<file path="src/rtl/seq_multiplier_pkg.sv">
// Shared definitions for the sequential shift-add multiplier and the
// datapath blocks that reuse its default operand width.
package seq_multiplier_pkg;

    // Default operand width used across the datapath.
    localparam int DEFAULT_WIDTH = 8;

    // Controller state encoding.
    typedef enum logic [1:0] {
        IDLE = 2'd0,
        RUN  = 2'd1,
        DONE = 2'd2
    } state_t;

endpackage : seq_multiplier_pkg

</file>
<file path="src/rtl/seq_multiplier_twos_abs.sv">
// Combinational magnitude of a WIDTH-bit operand. When is_signed is set the
// value is read as two's complement. The most negative value maps to
// 2^(WIDTH-1), which still fits as a WIDTH-bit unsigned result.
module twos_abs #(
    parameter int WIDTH = 8
) (
    input  logic [WIDTH-1:0] value,
    input  logic             is_signed,
    output logic [WIDTH-1:0] abs_value
);

    localparam logic [WIDTH-1:0] ONE = {{(WIDTH-1){1'b0}}, 1'b1};

    // Negate only negative two's-complement inputs; pass everything else through.
    always_comb begin
        abs_value = value;
        if (is_signed && value[WIDTH-1]) begin
            abs_value = ~value + ONE;
        end else begin
            abs_value = value;
        end
    end

endmodule : twos_abs

</file>
<file path="src/rtl/seq_multiplier.sv">
// Sequential shift-add multiplier: one partial product per clock, WIDTH-bit
// operands, 2*WIDTH-bit product, signed or unsigned mode selected per request.
// Signed operands are reduced to magnitudes at acceptance and the sign is
// reapplied to the final accumulator, so the datapath is purely unsigned.
module seq_multiplier
    import seq_multiplier_pkg::*;
#(
    parameter  int WIDTH = DEFAULT_WIDTH,
    localparam int CNT_W = $clog2(WIDTH + 1)
) (
    input  logic                 clk,
    input  logic                 rst,
    input  logic                 start,
    input  logic                 signed_mode,
    input  logic [WIDTH-1:0]     m,
    input  logic [WIDTH-1:0]     q,
    output logic                 busy,
    output logic                 ready,
    output logic                 done,
    output logic [2*WIDTH-1:0]   product
);

    localparam logic [CNT_W-1:0]   LAST_CNT = CNT_W'(WIDTH - 1);
    localparam logic [CNT_W-1:0]   CNT_ONE  = {{(CNT_W-1){1'b0}}, 1'b1};
    localparam logic [2*WIDTH-1:0] PROD_ONE = {{(2*WIDTH-1){1'b0}}, 1'b1};

    // Controller
    state_t                state_r;
    state_t                state_s;
    logic                  accept_s;
    logic                  last_s;
    logic                  busy_r;
    logic                  ready_r;
    logic                  done_r;

    // Latched operands and iteration state
    logic [WIDTH-1:0]      mcand_r;
    logic [WIDTH-1:0]      mplier_r;
    logic                  neg_r;
    logic [2*WIDTH-1:0]    acc_r;
    logic [CNT_W-1:0]      cnt_r;
    logic [2*WIDTH-1:0]    product_r;

    // Operand preparation and per-step arithmetic
    logic [WIDTH-1:0]      abs_m_s;
    logic [WIDTH-1:0]      abs_q_s;
    logic                  neg_s;
    logic [WIDTH:0]        addend_s;
    logic [WIDTH:0]        sum_s;
    logic [2*WIDTH-1:0]    acc_step_s;
    logic [2*WIDTH-1:0]    final_s;

    // The accumulator LSB is shifted out on every step and never needed again.
    logic                  shift_out_unused_s;

    assign shift_out_unused_s = acc_r[0];

    assign busy    = busy_r;
    assign ready   = ready_r;
    assign done    = done_r;
    assign product = product_r;

    twos_abs #(
        .WIDTH     (WIDTH)
    ) u_abs_m (
        .value     (m),
        .is_signed (signed_mode),
        .abs_value (abs_m_s)
    );

    twos_abs #(
        .WIDTH     (WIDTH)
    ) u_abs_q (
        .value     (q),
        .is_signed (signed_mode),
        .abs_value (abs_q_s)
    );

    // Result sign: only meaningful in signed mode, where it is the XOR of the operand signs.
    always_comb begin
        neg_s = 1'b0;
        if (signed_mode) begin
            neg_s = m[WIDTH-1] ^ q[WIDTH-1];
        end else begin
            neg_s = 1'b0;
        end
    end

    // One shift-add step: conditionally add the multiplicand into the upper half, then shift right with carry.
    always_comb begin
        addend_s = {(WIDTH+1){1'b0}};
        if (mplier_r[0]) begin
            addend_s = {1'b0, mcand_r};
        end else begin
            addend_s = {(WIDTH+1){1'b0}};
        end
        sum_s      = {1'b0, acc_r[2*WIDTH-1:WIDTH]} + addend_s;
        acc_step_s = {sum_s, acc_r[WIDTH-1:1]};
        final_s    = acc_step_s;
        if (neg_r) begin
            final_s = ~acc_step_s + PROD_ONE;
        end else begin
            final_s = acc_step_s;
        end
    end

    // Next-state logic; a request is taken only in IDLE or DONE, which lets DONE chain straight into RUN.
    always_comb begin
        state_s  = state_r;
        accept_s = 1'b0;
        last_s   = (cnt_r == LAST_CNT);
        case (state_r)
            IDLE: begin
                if (start) begin
                    accept_s = 1'b1;
                    state_s  = RUN;
                end else begin
                    state_s  = IDLE;
                end
            end
            RUN: begin
                if (last_s) begin
                    state_s = DONE;
                end else begin
                    state_s = RUN;
                end
            end
            DONE: begin
                if (start) begin
                    accept_s = 1'b1;
                    state_s  = RUN;
                end else begin
                    state_s  = IDLE;
                end
            end
            default: begin
                accept_s = 1'b0;
                state_s  = IDLE;
            end
        endcase
    end

    // State register with status outputs registered from the next state so they align with it.
    always_ff @(posedge clk or posedge rst) begin
        if (rst) begin
            state_r <= IDLE;
            busy_r  <= 1'b0;
            ready_r <= 1'b1;
            done_r  <= 1'b0;
        end else begin
            state_r <= state_s;
            busy_r  <= (state_s == RUN);
            ready_r <= (state_s != RUN);
            done_r  <= (state_s == DONE);
        end
    end

    // Operand latch at acceptance, iteration while running, product capture on the last step.
    always_ff @(posedge clk or posedge rst) begin
        if (rst) begin
            mcand_r   <= {WIDTH{1'b0}};
            mplier_r  <= {WIDTH{1'b0}};
            neg_r     <= 1'b0;
            acc_r     <= {(2*WIDTH){1'b0}};
            cnt_r     <= {CNT_W{1'b0}};
            product_r <= {(2*WIDTH){1'b0}};
        end else if (accept_s) begin
            mcand_r   <= abs_m_s;
            mplier_r  <= abs_q_s;
            neg_r     <= neg_s;
            acc_r     <= {(2*WIDTH){1'b0}};
            cnt_r     <= {CNT_W{1'b0}};
            product_r <= product_r;
        end else if (state_r == RUN) begin
            mcand_r   <= mcand_r;
            mplier_r  <= {1'b0, mplier_r[WIDTH-1:1]};
            neg_r     <= neg_r;
            acc_r     <= acc_step_s;
            cnt_r     <= cnt_r + CNT_ONE;
            if (last_s) begin
                product_r <= final_s;
            end else begin
                product_r <= product_r;
            end
        end else begin
            mcand_r   <= mcand_r;
            mplier_r  <= mplier_r;
            neg_r     <= neg_r;
            acc_r     <= acc_r;
            cnt_r     <= cnt_r;
            product_r <= product_r;
        end
    end

endmodule : seq_multiplier
</file>
<file path="config.mk">
export PLATFORM = ihp-sg13g2
export DESIGN_NAME = seq_multiplier
export DESIGN_NICKNAME = d
export VERILOG_FILES = /design/src/rtl/seq_multiplier_pkg.sv /design/src/rtl/seq_multiplier_twos_abs.sv /design/src/rtl/seq_multiplier.sv
export SDC_FILE = /design/constraint.sdc
export NUM_CORES = 1
export LEC_CHECK = 0
export ABC_AREA = 0
export BUFFER_PORTS_ARGS = -buffer_cell sg13g2_buf_1
export CAP_MARGIN = 20
export CORE_ASPECT_RATIO = 1.1
export CORE_UTILIZATION = 60
export DETAILED_ROUTE_END_ITERATION = 7
export PLACE_DENSITY_LB_ADDON = 0.2
export SLEW_MARGIN = 20
export SYNTH_ARGS = -nofsm -noshare
export SYNTH_HDL_FRONTEND = slang
export SYNTH_SLANG_ARGS = --single-unit
</file>
<file path="constraint.sdc">
create_clock -name clk -period 5.4 [get_ports clk]
set_clock_uncertainty 0.1 [all_clocks]
set_input_delay 0.54 -clock clk [delete_from_list [all_inputs] [get_ports clk]]
set_output_delay 0.54 -clock clk [all_outputs]
set_load 0.02 [all_outputs]
</file>
==> impl_metrics.prom, run 1 <==
# TYPE chip_impl_metric gauge
chip_impl_metric{name="power.switching_fraction",unit="%"} 33.9
chip_impl_metric{name="fin_crit_sh",unit="%"} 42.8
chip_impl_metric{name="p_int",unit="W"} 0.00111
chip_impl_metric{name="grtUsageTotal",unit="%"} 8.34
chip_impl_metric{name="synth-xor-area-share",unit="%"} 7.96
chip_impl_metric{name="grt_remaining_overflow",unit=""} 0
chip_impl_metric{name="fillerInstances",unit=""} 540
chip_impl_metric{name="synthToLayoutAreaGrowth",unit="%"} 4.29
chip_impl_metric{name="worst_skew_pair.late_latency",unit="ns"} 0.23
chip_impl_info{name="rsz_0062_raised_after_global_routing",value="no"} 1
chip_impl_metric{name="hold_viol_final",unit=""} 0
chip_impl_metric{name="synthDominantCellAreaShare",unit="%"} 42.2
chip_impl_metric{name="postLayoutSetupSlackWorst",unit="ns"} 3.09
chip_impl_metric{name="tap_cells",unit=""} 0
chip_impl_metric{name="critPathArrivalTime",unit="ns"} 2.32
chip_impl_metric{name="post_synth_and_or_nand_nor_area_fraction",unit="%"} 21.6
chip_impl_metric{name="net-switching-power",unit="W"} 0.000571
chip_impl_metric{name="power.density",unit="nW/µm²"} 253
chip_impl_metric{name="buffers_from_clock_root_to_sink_at_most",unit=""} 2
chip_impl_metric{name="detailedRoute.firstIterationViolations",unit=""} 241
chip_impl_info{name="result_of_the_run",value="complete, no violations"} 1
chip_impl_metric{name="synth_cells",unit=""} 425
chip_impl_metric{name="share_comb_of_total_power",unit="%"} 39.1
chip_impl_info{name="synth_ff_type",value="dfrbpq_1"} 1
chip_impl_metric{name="routed_wl",unit="µm"} 10800
chip_impl_metric{name="layout-drive-gt1-share",unit="%"} 2.54
chip_impl_metric{name="power.sequential.fraction",unit="%"} 52.4
chip_impl_metric{name="clkTransAtPathRegs",unit="ns"} 0.05
chip_impl_metric{name="tightest_pin_transition",unit="ns"} 0.495
chip_impl_metric{name="io-pin-count",unit=""} 39
chip_impl_metric{name="syn_avg_cell_area",unit="µm²"} 15.0
chip_impl_info{name="post_synth_most_frequent_cells",value="dfrbpq_1, o21ai_1, nand2_1, nor2_1, a21oi_1"} 1
chip_impl_metric{name="maxClockFrequency",unit="GHz"} 0.433
chip_impl_metric{name="number_of_global_route_vias_before_repair",unit=""} 3004
chip_impl_metric{name="ctsHoldBuffers",unit=""} 0
chip_impl_metric{name="routed_wire_length_per_instance",unit="µm"} 22.8
chip_impl_metric{name="tns",unit="ns"} 0
chip_impl_info{name="critical_path.endpoint_type",value="register"} 1
chip_impl_metric{name="detail_route.vias_per_cell",unit=""} 6.26
chip_impl_metric{name="postSynthNetCount",unit=""} 445
chip_impl_metric{name="finalSetupViolations",unit=""} 0
chip_impl_metric{name="cts_sinks",unit=""} 55
chip_impl_info{name="clk_root_buffer_cell",value="buf_4"} 1
chip_impl_metric{name="die_area",unit="µm²"} 19100
chip_impl_metric{name="synth.yosys.seq_area_share",unit="%"} 42.2
chip_impl_metric{name="final.min_clock_period",unit="ns"} 2.31
chip_impl_metric{name="core_rows",unit=""} 28
chip_impl_info{name="critPathLaunch",value="mcand_r[2]"} 1
chip_impl_metric{name="core_region_area",unit="µm²"} 10400
chip_impl_info{name="tritoncts",value="built"} 1
chip_impl_metric{name="critical_path.max_fanout",unit=""} 7
chip_impl_metric{name="detailedPlacementHpwl",unit="µm"} 8650
chip_impl_info{name="timing.critical_path.cells",value="buf_1 -> nor2_1 -> nor2_1 -> a221oi_1 -> nor3_1 -> a221oi_1 -> nand4_1 -> a21oi_1 -> mux2_1 -> o21ai_1"} 1
chip_impl_metric{name="drc",unit=""} 0
chip_impl_info{name="crit_slowest_cell",value="a221oi_1"} 1
chip_impl_metric{name="detailed_route_via_count",unit=""} 2962
chip_impl_info{name="critical_path.startpoint_type",value="register"} 1
chip_impl_metric{name="pins_over_their_fanout_limit",unit=""} 0
chip_impl_metric{name="io_buffers",unit=""} 38
chip_impl_metric{name="finalMaxSlewViolations",unit=""} 0
chip_impl_metric{name="drt_pre_antenna_iters",unit=""} 5
chip_impl_metric{name="clock_power_share",unit="%"} 8.5
chip_impl_info{name="post-synth-top-area-cell",value="dfrbpq_1"} 1
chip_impl_info{name="yosys-top-cells-area",value="dfrbpq_1, o21ai_1, nand2_1"} 1
chip_impl_metric{name="yosys_register_bits",unit=""} 55
chip_impl_metric{name="ir_drop",unit="V"} 0.00210
chip_impl_metric{name="cts_inserted_buffers",unit=""} 9
chip_impl_metric{name="grt_antenna_before_repair",unit=""} 0
chip_impl_metric{name="synth_compound_gate_area_share",unit="%"} 16.0
chip_impl_info{name="hold_path_startpoint",value="product[10]"} 1
chip_impl_metric{name="preCtsSetupSlack",unit="ns"} 3.12
chip_impl_metric{name="cpPeakStageDelay",unit="ns"} 0.43
chip_impl_metric{name="cp_data_required_time",unit="ns"} 5.41
chip_impl_metric{name="post_cts.repair.setup_buffers",unit=""} 0
chip_impl_metric{name="timing.max_cap.violations",unit=""} 0
chip_impl_info{name="path_class",value="register to register"} 1
chip_impl_metric{name="layout.nets",unit=""} 494
chip_impl_metric{name="final_core_utilization",unit="%"} 64.3
chip_impl_info{name="most_frequent_cell_after_synthesis",value="dfrbpq_1"} 1
chip_impl_metric{name="die_h",unit="µm"} 143
chip_impl_metric{name="htreeDepth",unit=""} 3
chip_impl_metric{name="ant_nets",unit=""} 0
chip_impl_info{name="combinational_family_with_the_most_area_after_synthesis",value="simple AND/OR/NAND/NOR gates"} 1
chip_impl_metric{name="synth_mux_area_share",unit="%"} 4.60
chip_impl_metric{name="first_pass_grt_wire_length",unit="µm"} 18200
chip_impl_metric{name="power_leakage",unit="nW"} 260
chip_impl_metric{name="grt_max_degree",unit=""} 9
chip_impl_metric{name="max_slew_margin",unit="%"} 80.3
chip_impl_metric{name="post_synth_instance_area",unit="µm²"} 6380
chip_impl_metric{name="gp_congestion",unit=""} 0.494
chip_impl_metric{name="synthDistinctLibCells",unit=""} 29
chip_impl_metric{name="initial_standard_cell_utilization_of_the_core",unit="%"} 61.6
chip_impl_info{name="hold_path.class",value="register to register"} 1
chip_impl_metric{name="dieWidth",unit="µm"} 133
chip_impl_metric{name="cts_resized",unit=""} 0
chip_impl_metric{name="diodes",unit=""} 0
chip_impl_info{name="r2r-start",value="mcand_r[2]"} 1
chip_impl_metric{name="yosys_warnings",unit=""} 1
cell usage in the layout, fill, tap and decap left out:
master and instances:
buf_1 68, dfrbpq_1 55, o21ai_1 48, nand2_1 43, nor2_1 41, a21oi_1 25
inv_1 24, xnor2_1 19, xor2_1 16, nand3_1 15, mux2_1 14, nor3_1 13
a21o_1 11, a22oi_1 11, nand2b_1 11, nor2b_1 10, buf_4 9, and2_1 8
a221oi_1 7, nor4_1 6, or2_1 4, and3_1 4, nand4_1 4, and4_1 2
mux2_2 2, nand3b_1 2, inv_2 1
registers in the layout (all words and copies together) (netlist names):
register / cells
product: 16
done: 1
acc_r: 15
mcand_r: 8
ready: 1
cnt_r: 4
neg_r: 1
mplier_r: 8
state_r: 1
stage by stage:
step	power, W	instances	hold slack, ns	area (µm²)
3_5_place_dp	0.00154	463	0.177	6520
4_1_cts	0.00169	473	0.192	6660
6_report	0.00168	473	0.190	6660
2_1_floorplan	0.00142	425	0.167	6380
3_3_place_gp	0.00153	463	0.178	6520
5_1_grt	0.00180	473	0.219	6660
metal layers:
layer | global-route usage [%] | vias up | wire length [µm]
Metal1 | - | 1583 | -
Metal2 | 23.0 | 1296 | 6030
Metal3 | 11.8 | 83 | 4310
Metal4 | 0.126 | 0 | 454
Metal5 | 0 | - | 0
worst paths after layout:
kind                               endpoint  slack, ns  cells past startpoint
worst max-delay path            product[15]       3.09                     10
worst min-delay path            product[10]       0.19                      2
worst max register to register  product[15]       3.09                     10
worst min register to register  product[10]       0.19                      2
max in group asynchronous       mplier_r[3]       4.04                      5
min in group asynchronous        product[2]       0.48                      2
power groups by stage:
| stage | Combinational [W] | Clock (W) | Sequential, W |
|---|---|---|---|
| floorplan | 0.000536 | 0 | 0.000884 |
| global route | 0.000737 | 0.000162 | 0.000902 |
| CTS | 0.000659 | 0.000149 | 0.000884 |
| detailed placement | 0.000653 | 0 | 0.000891 |
| global placement | 0.000641 | 0 | 0.000886 |
| finish | 0.000659 | 0.000143 | 0.000883 |
kinds of logic after synthesis:
family	count (synthesis)
buffers and inverters	54
xor gates and xnor gates	35
DFF	55
AOI/OAI and AO/OA	102
muxes	16
and+or+nand+nor	163
area by class of cell:
| type | count | area (µm²) | area share (%) |
|---|---|---|---|
| Timing Repair Buffer | 68 | 494 | 7.41 |
| Clock buffer | 9 | 131 | 1.96 |
| Clock inverter | 1 | 5.44 | 0.0817 |
| Multi-Input combinational cell | 316 | 3200 | 48.1 |
| Inverter | 24 | 132 | 1.99 |
| Sequential cell | 55 | 2690 | 40.5 |
critical path, delay by kind of cell (launching register included):
family	cells	cell delay [ns]
and+or+nand+nor	4	0.66
buffers and inverters	1	0.13
DFF	1	0.20
AOI/OAI and AO/OA	4	0.91
muxes	1	0.19
Power figures use the tool's default switching activity.
==> inputs of run 2 (changes only) <==
CORE_UTILIZATION = 59   (was 60)
clock period = 2.19 ns   (was 5.4 ns; I/O delays follow)
==> impl_metrics.prom, run 2 (synthesized netlist as in run 1, its figures left out) <==
# TYPE chip_impl_metric gauge
chip_impl_metric{name="ctsHoldBuffers",unit=""} 0
chip_impl_metric{name="buffering_stage_count_on_the_worst_path_with_inverters_included",unit=""} 1
chip_impl_metric{name="ant_nets",unit=""} 0
chip_impl_metric{name="die_area",unit="µm²"} 19300
chip_impl_metric{name="grt_max_degree",unit=""} 9
chip_impl_metric{name="grt_antenna_before_repair",unit=""} 0
chip_impl_metric{name="design_area",unit="µm²"} 6750
chip_impl_metric{name="gp_congestion",unit=""} 0.502
chip_impl_metric{name="finalMaxSlewViolations",unit=""} 0
chip_impl_metric{name="maxClockFrequency",unit="GHz"} 0.498
chip_impl_metric{name="cts_resized",unit=""} 0
chip_impl_metric{name="largest_reg_flops",unit=""} 16
chip_impl_metric{name="io_buffers",unit=""} 38
chip_impl_metric{name="tap_cells",unit=""} 0
chip_impl_metric{name="initial_standard_cell_utilization_of_the_core",unit="%"} 61.0
chip_impl_metric{name="critPathArrivalTime",unit="ns"} 2.01
chip_impl_info{name="crit_family",value="compound AO/OA/AOI/OAI gates"} 1
chip_impl_metric{name="holdPathStages",unit=""} 3
chip_impl_metric{name="pwr_total",unit="W"} 0.00419
chip_impl_metric{name="htreeDepth",unit=""} 3
chip_impl_metric{name="core_rows",unit=""} 28
chip_impl_metric{name="buffers_from_clock_root_to_sink_at_most",unit=""} 2
chip_impl_metric{name="cpPeakStageDelay",unit="ns"} 0.23
chip_impl_metric{name="cts_inserted_buffers",unit=""} 9
chip_impl_metric{name="post_cts.repair.setup_buffers",unit=""} 0
chip_impl_metric{name="timing.max_cap.violations",unit=""} 0
chip_impl_metric{name="worst_r2r_path_cells",unit=""} 10
chip_impl_metric{name="tightest_pin_transition",unit="ns"} 0.338
chip_impl_info{name="critical_path.startpoint_type",value="register"} 1
chip_impl_metric{name="detailed_place.area",unit="µm²"} 6570
chip_impl_metric{name="number_of_global_route_vias_before_repair",unit=""} 3018
chip_impl_info{name="result_of_the_run",value="complete, no violations"} 1
chip_impl_info{name="critPathLaunch",value="acc_r[9]"} 1
chip_impl_metric{name="synthToLayoutAreaGrowth",unit="%"} 5.71
chip_impl_metric{name="drt_pre_antenna_iters",unit=""} 5
chip_impl_info{name="tritoncts",value="built"} 1
chip_impl_metric{name="pins_over_their_fanout_limit",unit=""} 0
chip_impl_metric{name="cp.depth",unit=""} 10
chip_impl_metric{name="cts_sinks",unit=""} 55
chip_impl_info{name="timing.rr.end",value="product[15]"} 1
chip_impl_metric{name="grt_remaining_overflow",unit=""} 0
chip_impl_metric{name="worst_skew_pair.late_latency",unit="ns"} 0.23
chip_impl_metric{name="hold_viol_final",unit=""} 0
chip_impl_info{name="r2r-start",value="acc_r[9]"} 1
chip_impl_metric{name="critical_path.max_fanout",unit=""} 6
chip_impl_metric{name="cp_data_required_time",unit="ns"} 2.19
chip_impl_metric{name="io-pin-count",unit=""} 39
chip_impl_metric{name="first_pass_grt_wire_length",unit="µm"} 18100
chip_impl_metric{name="ir_drop",unit="V"} 0.00473
chip_impl_info{name="path_class",value="register to register"} 1
chip_impl_metric{name="detailed_route_via_count",unit=""} 3051
chip_impl_metric{name="r2r_slack",unit="ns"} 0.18
chip_impl_metric{name="layout-drive-gt1-share",unit="%"} 2.89
chip_impl_metric{name="max_slew_margin",unit="%"} 86.5
chip_impl_metric{name="detailedPlacementHpwl",unit="µm"} 8590
chip_impl_metric{name="tns",unit="ns"} 0
chip_impl_info{name="critical_path.endpoint",value="product[15]"} 1
chip_impl_metric{name="detail_route.vias_per_cell",unit=""} 6.29
chip_impl_metric{name="core_region_area",unit="µm²"} 10500
chip_impl_metric{name="clkTransAtPathRegs",unit="ns"} 0.05
chip_impl_info{name="critical_path.endpoint_type",value="register"} 1
chip_impl_metric{name="diodes",unit=""} 0
chip_impl_metric{name="drc",unit=""} 0
chip_impl_info{name="clk_root_buffer_cell",value="buf_4"} 1
chip_impl_metric{name="routed_wire_length_per_instance",unit="µm"} 21.9
chip_impl_metric{name="power_leakage",unit="nW"} 255
chip_impl_metric{name="routed_wl",unit="µm"} 10600
chip_impl_metric{name="finalSetupViolations",unit=""} 0
chip_impl_info{name="timing.critical_path.cells",value="or2_1 -> a21o_1 -> a21oi_1 -> mux2_1 -> a221oi_1 -> nand4_1 -> buf_2 -> a21oi_1 -> mux2_1 -> o21ai_1"} 1
chip_impl_info{name="hold_path.class",value="input port to register"} 1
chip_impl_metric{name="detailedRoute.firstIterationViolations",unit=""} 275
chip_impl_info{name="highest_count_cells_in_the_layout_ignoring_fill_and_taps",value="buf_1, dfrbpq_1, o21ai_1"} 1
chip_impl_metric{name="final.min_clock_period",unit="ns"} 2.01
chip_impl_metric{name="layout.nets",unit=""} 506
chip_impl_info{name="rsz_0062_raised_after_global_routing",value="no"} 1
chip_impl_info{name="crit_slowest_cell",value="dfrbpq_1"} 1
chip_impl_metric{name="grtUsageTotal",unit="%"} 7.91
chip_impl_info{name="final_common_cell",value="buf_1"} 1
chip_impl_metric{name="fin_crit_sh",unit="%"} 91.6
chip_impl_metric{name="power.density",unit="nW/µm²"} 621
chip_impl_metric{name="die_h",unit="µm"} 144
chip_impl_metric{name="dieWidth",unit="µm"} 134
[run 2: cell types whose count changed in the layout (fill, tap and decap cells not counted)]
cell   change
buf_1     +10
buf_2      +2
[run 2: layout make-up]
class / count / area [µm²]
Timing Repair Buffer: 80 / 584
Fill cell: 577 / 3720
Multi-Input combinational cell: 316 / 3200
Inverter: 24 / 132
Clock inverter: 1 / 5.44
Clock buffer: 9 / 131
Sequential cell: 55 / 2690
[run 2: worst register-to-register path, delay by kind of cell (launching register included)]
kind                   cells  stage delay [ns]
AOI/OAI and AO/OA          5             0.74
muxes                      2             0.40
and+or+nand+nor            2             0.29
DFF                        1             0.23
buffers and inverters      1             0.12
[run 2: how the worst min path moves through the flow]
stage | start | to | slack (ns)
after CTS | q[0] | mplier_r[0] | 0.06
after global routing | q[0] | mplier_r[0] | 0.08
after floorplan | mplier_r[7] | mplier_r[7] | 0.17
after global placement | product[10] | product[10] | 0.17
after detailed placement | product[15] | product[15] | 0.18
final | q[0] | mplier_r[0] | 0.07
[run 2: per-layer routing]
| layer | wire length [µm] | track usage, % |
|---|---|---|
| Metal2 | 5720 | 21.0 |
| Metal3 | 4320 | 11.4 |
| Metal4 | 567 | 0.163 |
| Metal5 | 24 | 0 |
[run 2: per-stage QoR]
stage	cells	worst slack, ns	util [%]	hold WS [ns]
3_5_place_dp	469	0.0904	62.7	0.176
6_report	485	0.184	64.5	0.0746
4_1_cts	479	0.0683	64.0	0.0628
5_1_grt	485	0.0400	64.5	0.0753
2_1_floorplan	425	0.286	-	0.167
3_3_place_gp	469	0.140	62.7	0.171
[run 2: power breakdown]
part           internal, W  switching (W)
Sequential         0.00194       0.000251
Combinational     0.000687       0.000963
Clock             0.000153       0.000198
==> inputs of run 3 (changes only) <==
--- a/config.mk
+++ b/config.mk
@@ -9,8 +9,11 @@
 export BUFFER_PORTS_ARGS = -buffer_cell sg13g2_buf_1
 export CAP_MARGIN = 20
+export CELL_PAD_IN_SITES_DETAIL_PLACEMENT = 1
+export CELL_PAD_IN_SITES_GLOBAL_PLACEMENT = 1
 export CORE_ASPECT_RATIO = 1.1
-export CORE_UTILIZATION = 59
+export CORE_UTILIZATION = 47
 export DETAILED_ROUTE_END_ITERATION = 7
 export PLACE_DENSITY_LB_ADDON = 0.2
+export SKIP_LAST_GASP = 1
 export SLEW_MARGIN = 20
 export SYNTH_ARGS = -nofsm -noshare
==> constraint.sdc (replaced) <==
create_clock -name clk -period 2.19 [get_ports clk]
set_clock_uncertainty 0.1 [all_clocks]
set_input_delay 0.3285 -clock clk [delete_from_list [all_inputs] [get_ports clk]]
set_output_delay 0.3285 -clock clk [all_outputs]
set_load 0.02 [all_outputs]
==> impl_metrics.prom, run 3 (synthesized netlist as in run 1, its figures left out) <==
# TYPE chip_impl_metric gauge
chip_impl_metric{name="power_leakage",unit="nW"} 363
chip_impl_metric{name="die_area",unit="µm²"} 23000
chip_impl_metric{name="ctsHoldBuffers",unit=""} 0
chip_impl_metric{name="cts_inserted_buffers",unit=""} 9
chip_impl_metric{name="detailedPlacementHpwl",unit="µm"} 10200
chip_impl_metric{name="gp_congestion",unit=""} 0.512
chip_impl_metric{name="regArea",unit="µm²"} 2690
chip_impl_metric{name="detailed_place.area",unit="µm²"} 6600
chip_impl_metric{name="finalSetupViolations",unit=""} 0
chip_impl_metric{name="net-switching-power",unit="W"} 0.00149
chip_impl_metric{name="hold_viol_final",unit=""} 0
chip_impl_metric{name="ant_nets",unit=""} 0
chip_impl_metric{name="critPathArrivalTime",unit="ns"} 2.06
chip_impl_metric{name="power.density",unit="nW/µm²"} 632
chip_impl_metric{name="core_region_area",unit="µm²"} 12900
chip_impl_metric{name="clkTransAtPathRegs",unit="ns"} 0.05
chip_impl_metric{name="io-pin-count",unit=""} 39
chip_impl_info{name="path_class",value="register to register"} 1
chip_impl_metric{name="cp_data_required_time",unit="ns"} 2.19
chip_impl_metric{name="largest_reg_flops",unit=""} 16
chip_impl_metric{name="pins_over_their_fanout_limit",unit=""} 0
chip_impl_metric{name="p_int",unit="W"} 0.00279
chip_impl_metric{name="fillerInstances",unit=""} 933
chip_impl_metric{name="layout.nets",unit=""} 510
chip_impl_metric{name="final.min_clock_period",unit="ns"} 2.06
chip_impl_metric{name="grt_antenna_before_repair",unit=""} 0
chip_impl_metric{name="final_core_utilization",unit="%"} 52.4
chip_impl_metric{name="drc",unit=""} 0
chip_impl_metric{name="routed_wl",unit="µm"} 12700
chip_impl_metric{name="io_buffers",unit=""} 38
chip_impl_metric{name="max_slew_margin",unit="%"} 85.5
chip_impl_metric{name="ir_drop",unit="V"} 0.00788
chip_impl_metric{name="cts_sinks",unit=""} 55
chip_impl_metric{name="power.sequential.fraction",unit="%"} 51.2
chip_impl_metric{name="die_h",unit="µm"} 157
chip_impl_metric{name="fin_crit_sh",unit="%"} 94.2
chip_impl_metric{name="tap_cells",unit=""} 0
chip_impl_metric{name="share_comb_of_total_power",unit="%"} 40.3
chip_impl_metric{name="critical_path.max_fanout",unit=""} 6
chip_impl_metric{name="finalMaxSlewViolations",unit=""} 0
chip_impl_metric{name="worst_skew_pair.late_latency",unit="ns"} 0.23
chip_impl_info{name="critical_path.startpoint_type",value="register"} 1
chip_impl_metric{name="grt_remaining_overflow",unit=""} 0
chip_impl_metric{name="timing.max_cap.violations",unit=""} 0
chip_impl_info{name="final_common_cell",value="buf_1"} 1
chip_impl_info{name="result_of_the_run",value="complete, no violations"} 1
chip_impl_metric{name="diodes",unit=""} 0
chip_impl_metric{name="tightest_pin_transition",unit="ns"} 0.363
chip_impl_info{name="critical_path.endpoint_type",value="register"} 1
chip_impl_info{name="tritoncts",value="built"} 1
chip_impl_metric{name="maxClockFrequency",unit="GHz"} 0.485
chip_impl_info{name="highest_count_cells_in_the_layout_ignoring_fill_and_taps",value="buf_1, dfrbpq_1, o21ai_1"} 1
chip_impl_metric{name="layout-drive-gt1-share",unit="%"} 3.07
chip_impl_info{name="hold_path.class",value="input port to register"} 1
chip_impl_metric{name="design_area",unit="µm²"} 6780
chip_impl_metric{name="core_rows",unit=""} 31
chip_impl_metric{name="power.switching_fraction",unit="%"} 34.8
chip_impl_metric{name="drt_pre_antenna_iters",unit=""} 4
chip_impl_metric{name="dieWidth",unit="µm"} 146
chip_impl_metric{name="buffers_from_clock_root_to_sink_at_most",unit=""} 2
chip_impl_metric{name="detailedRoute.firstIterationViolations",unit=""} 229
chip_impl_metric{name="grtUsageTotal",unit="%"} 7.84
chip_impl_metric{name="number_of_global_route_vias_before_repair",unit=""} 3216
chip_impl_metric{name="routed_wire_length_per_instance",unit="µm"} 26.0
chip_impl_metric{name="detailed_route_via_count",unit=""} 3091
chip_impl_metric{name="first_pass_grt_wire_length",unit="µm"} 20700
chip_impl_metric{name="initial_standard_cell_utilization_of_the_core",unit="%"} 49.4
chip_impl_metric{name="tns",unit="ns"} 0
chip_impl_info{name="clk_root_buffer_cell",value="buf_4"} 1
chip_impl_metric{name="multi_input_comb_area",unit="µm²"} 3210
chip_impl_metric{name="synthToLayoutAreaGrowth",unit="%"} 6.25
chip_impl_metric{name="htreeDepth",unit=""} 3
chip_impl_metric{name="clock_power_share",unit="%"} 8.5
chip_impl_metric{name="detail_route.vias_per_cell",unit=""} 6.32
chip_impl_metric{name="grt_max_degree",unit=""} 9
[run 3: changes by cell type in the layout (fill, tap and decap cells not counted)]
| cell | before | now |
|---|---|---|
| a21oi_1 | 25 | 24 |
| a21oi_2 | 0 | 1 |
| buf_1 | 78 | 82 |
[run 3: path summary, 6_finish.rpt]
check                             from          end  slack, ns  depth (start not counted)
max in group asynchronous          rst   mcand_r[5]       1.13                          4
hold / removal                    q[0]  mplier_r[0]       0.19                          3
setup reg to reg              acc_r[9]  product[15]       0.13                         10
min in group asynchronous          rst   product[1]       0.32                          2
hold reg to reg            mplier_r[7]  mplier_r[7]       0.19                          2
setup / recovery              acc_r[9]  product[15]       0.13                         10
[run 3: worst max-delay path, cell delays in order, from the launching register on]
cell	delay, ns
dfrbpq_1	0.24
or2_1	0.14
a21o_1	0.12
buf_1	0.12
a21oi_2	0.12
mux2_1	0.19
a221oi_1	0.20
nand4_1	0.23
a21oi_1	0.16
mux2_1	0.20
o21ai_1	0.11
[run 3: power groups by stage]
stage | sequential (W) | combinational (W) | clock (W)
after CTS | 0.00220 | 0.00172 | 0.000372
after detailed placement | 0.00221 | 0.00170 | 0
after global placement | 0.00220 | 0.00166 | 0
final | 0.00220 | 0.00173 | 0.000364
after global routing | 0.00224 | 0.00194 | 0.000404
after floorplan | 0.00218 | 0.00132 | 0
[run 3: area by class of cell]
cell class	instances	area share [%]
clock buffer	9	1.93
clock inverter	1	0.0802
inverter	24	1.95
multi-input combinational	316	47.3
sequential	55	39.7
timing repair buffer	84	9.04
[run 3: metal layers]
| metal | GRT usage (%) | wire length, µm |
|---|---|---|
| Metal3 | 10.7 | 4960 |
| Metal5 | 0 | 0 |
| Metal4 | 0.144 | 455 |
| Metal2 | 22.1 | 7290 |
[run 3: timing repair]
item	4_1_cts	5_1_grt
setup endpoints to repair	0	3
setup buffers	0	5
resized for setup	0	1
[run 3: per-stage QoR]
step	total power (W)	setup slack [ns]	hold slack [ns]	instances
3_5_place_dp	0.00392	0.0959	0.182	474
2_1_floorplan	0.00350	0.286	0.167	425
3_3_place_gp	0.00386	0.196	0.174	474
6_report	0.00429	0.127	0.190	489
5_1_grt	0.00459	-0.00787	0.185	489
4_1_cts	0.00429	0.0265	0.185	484
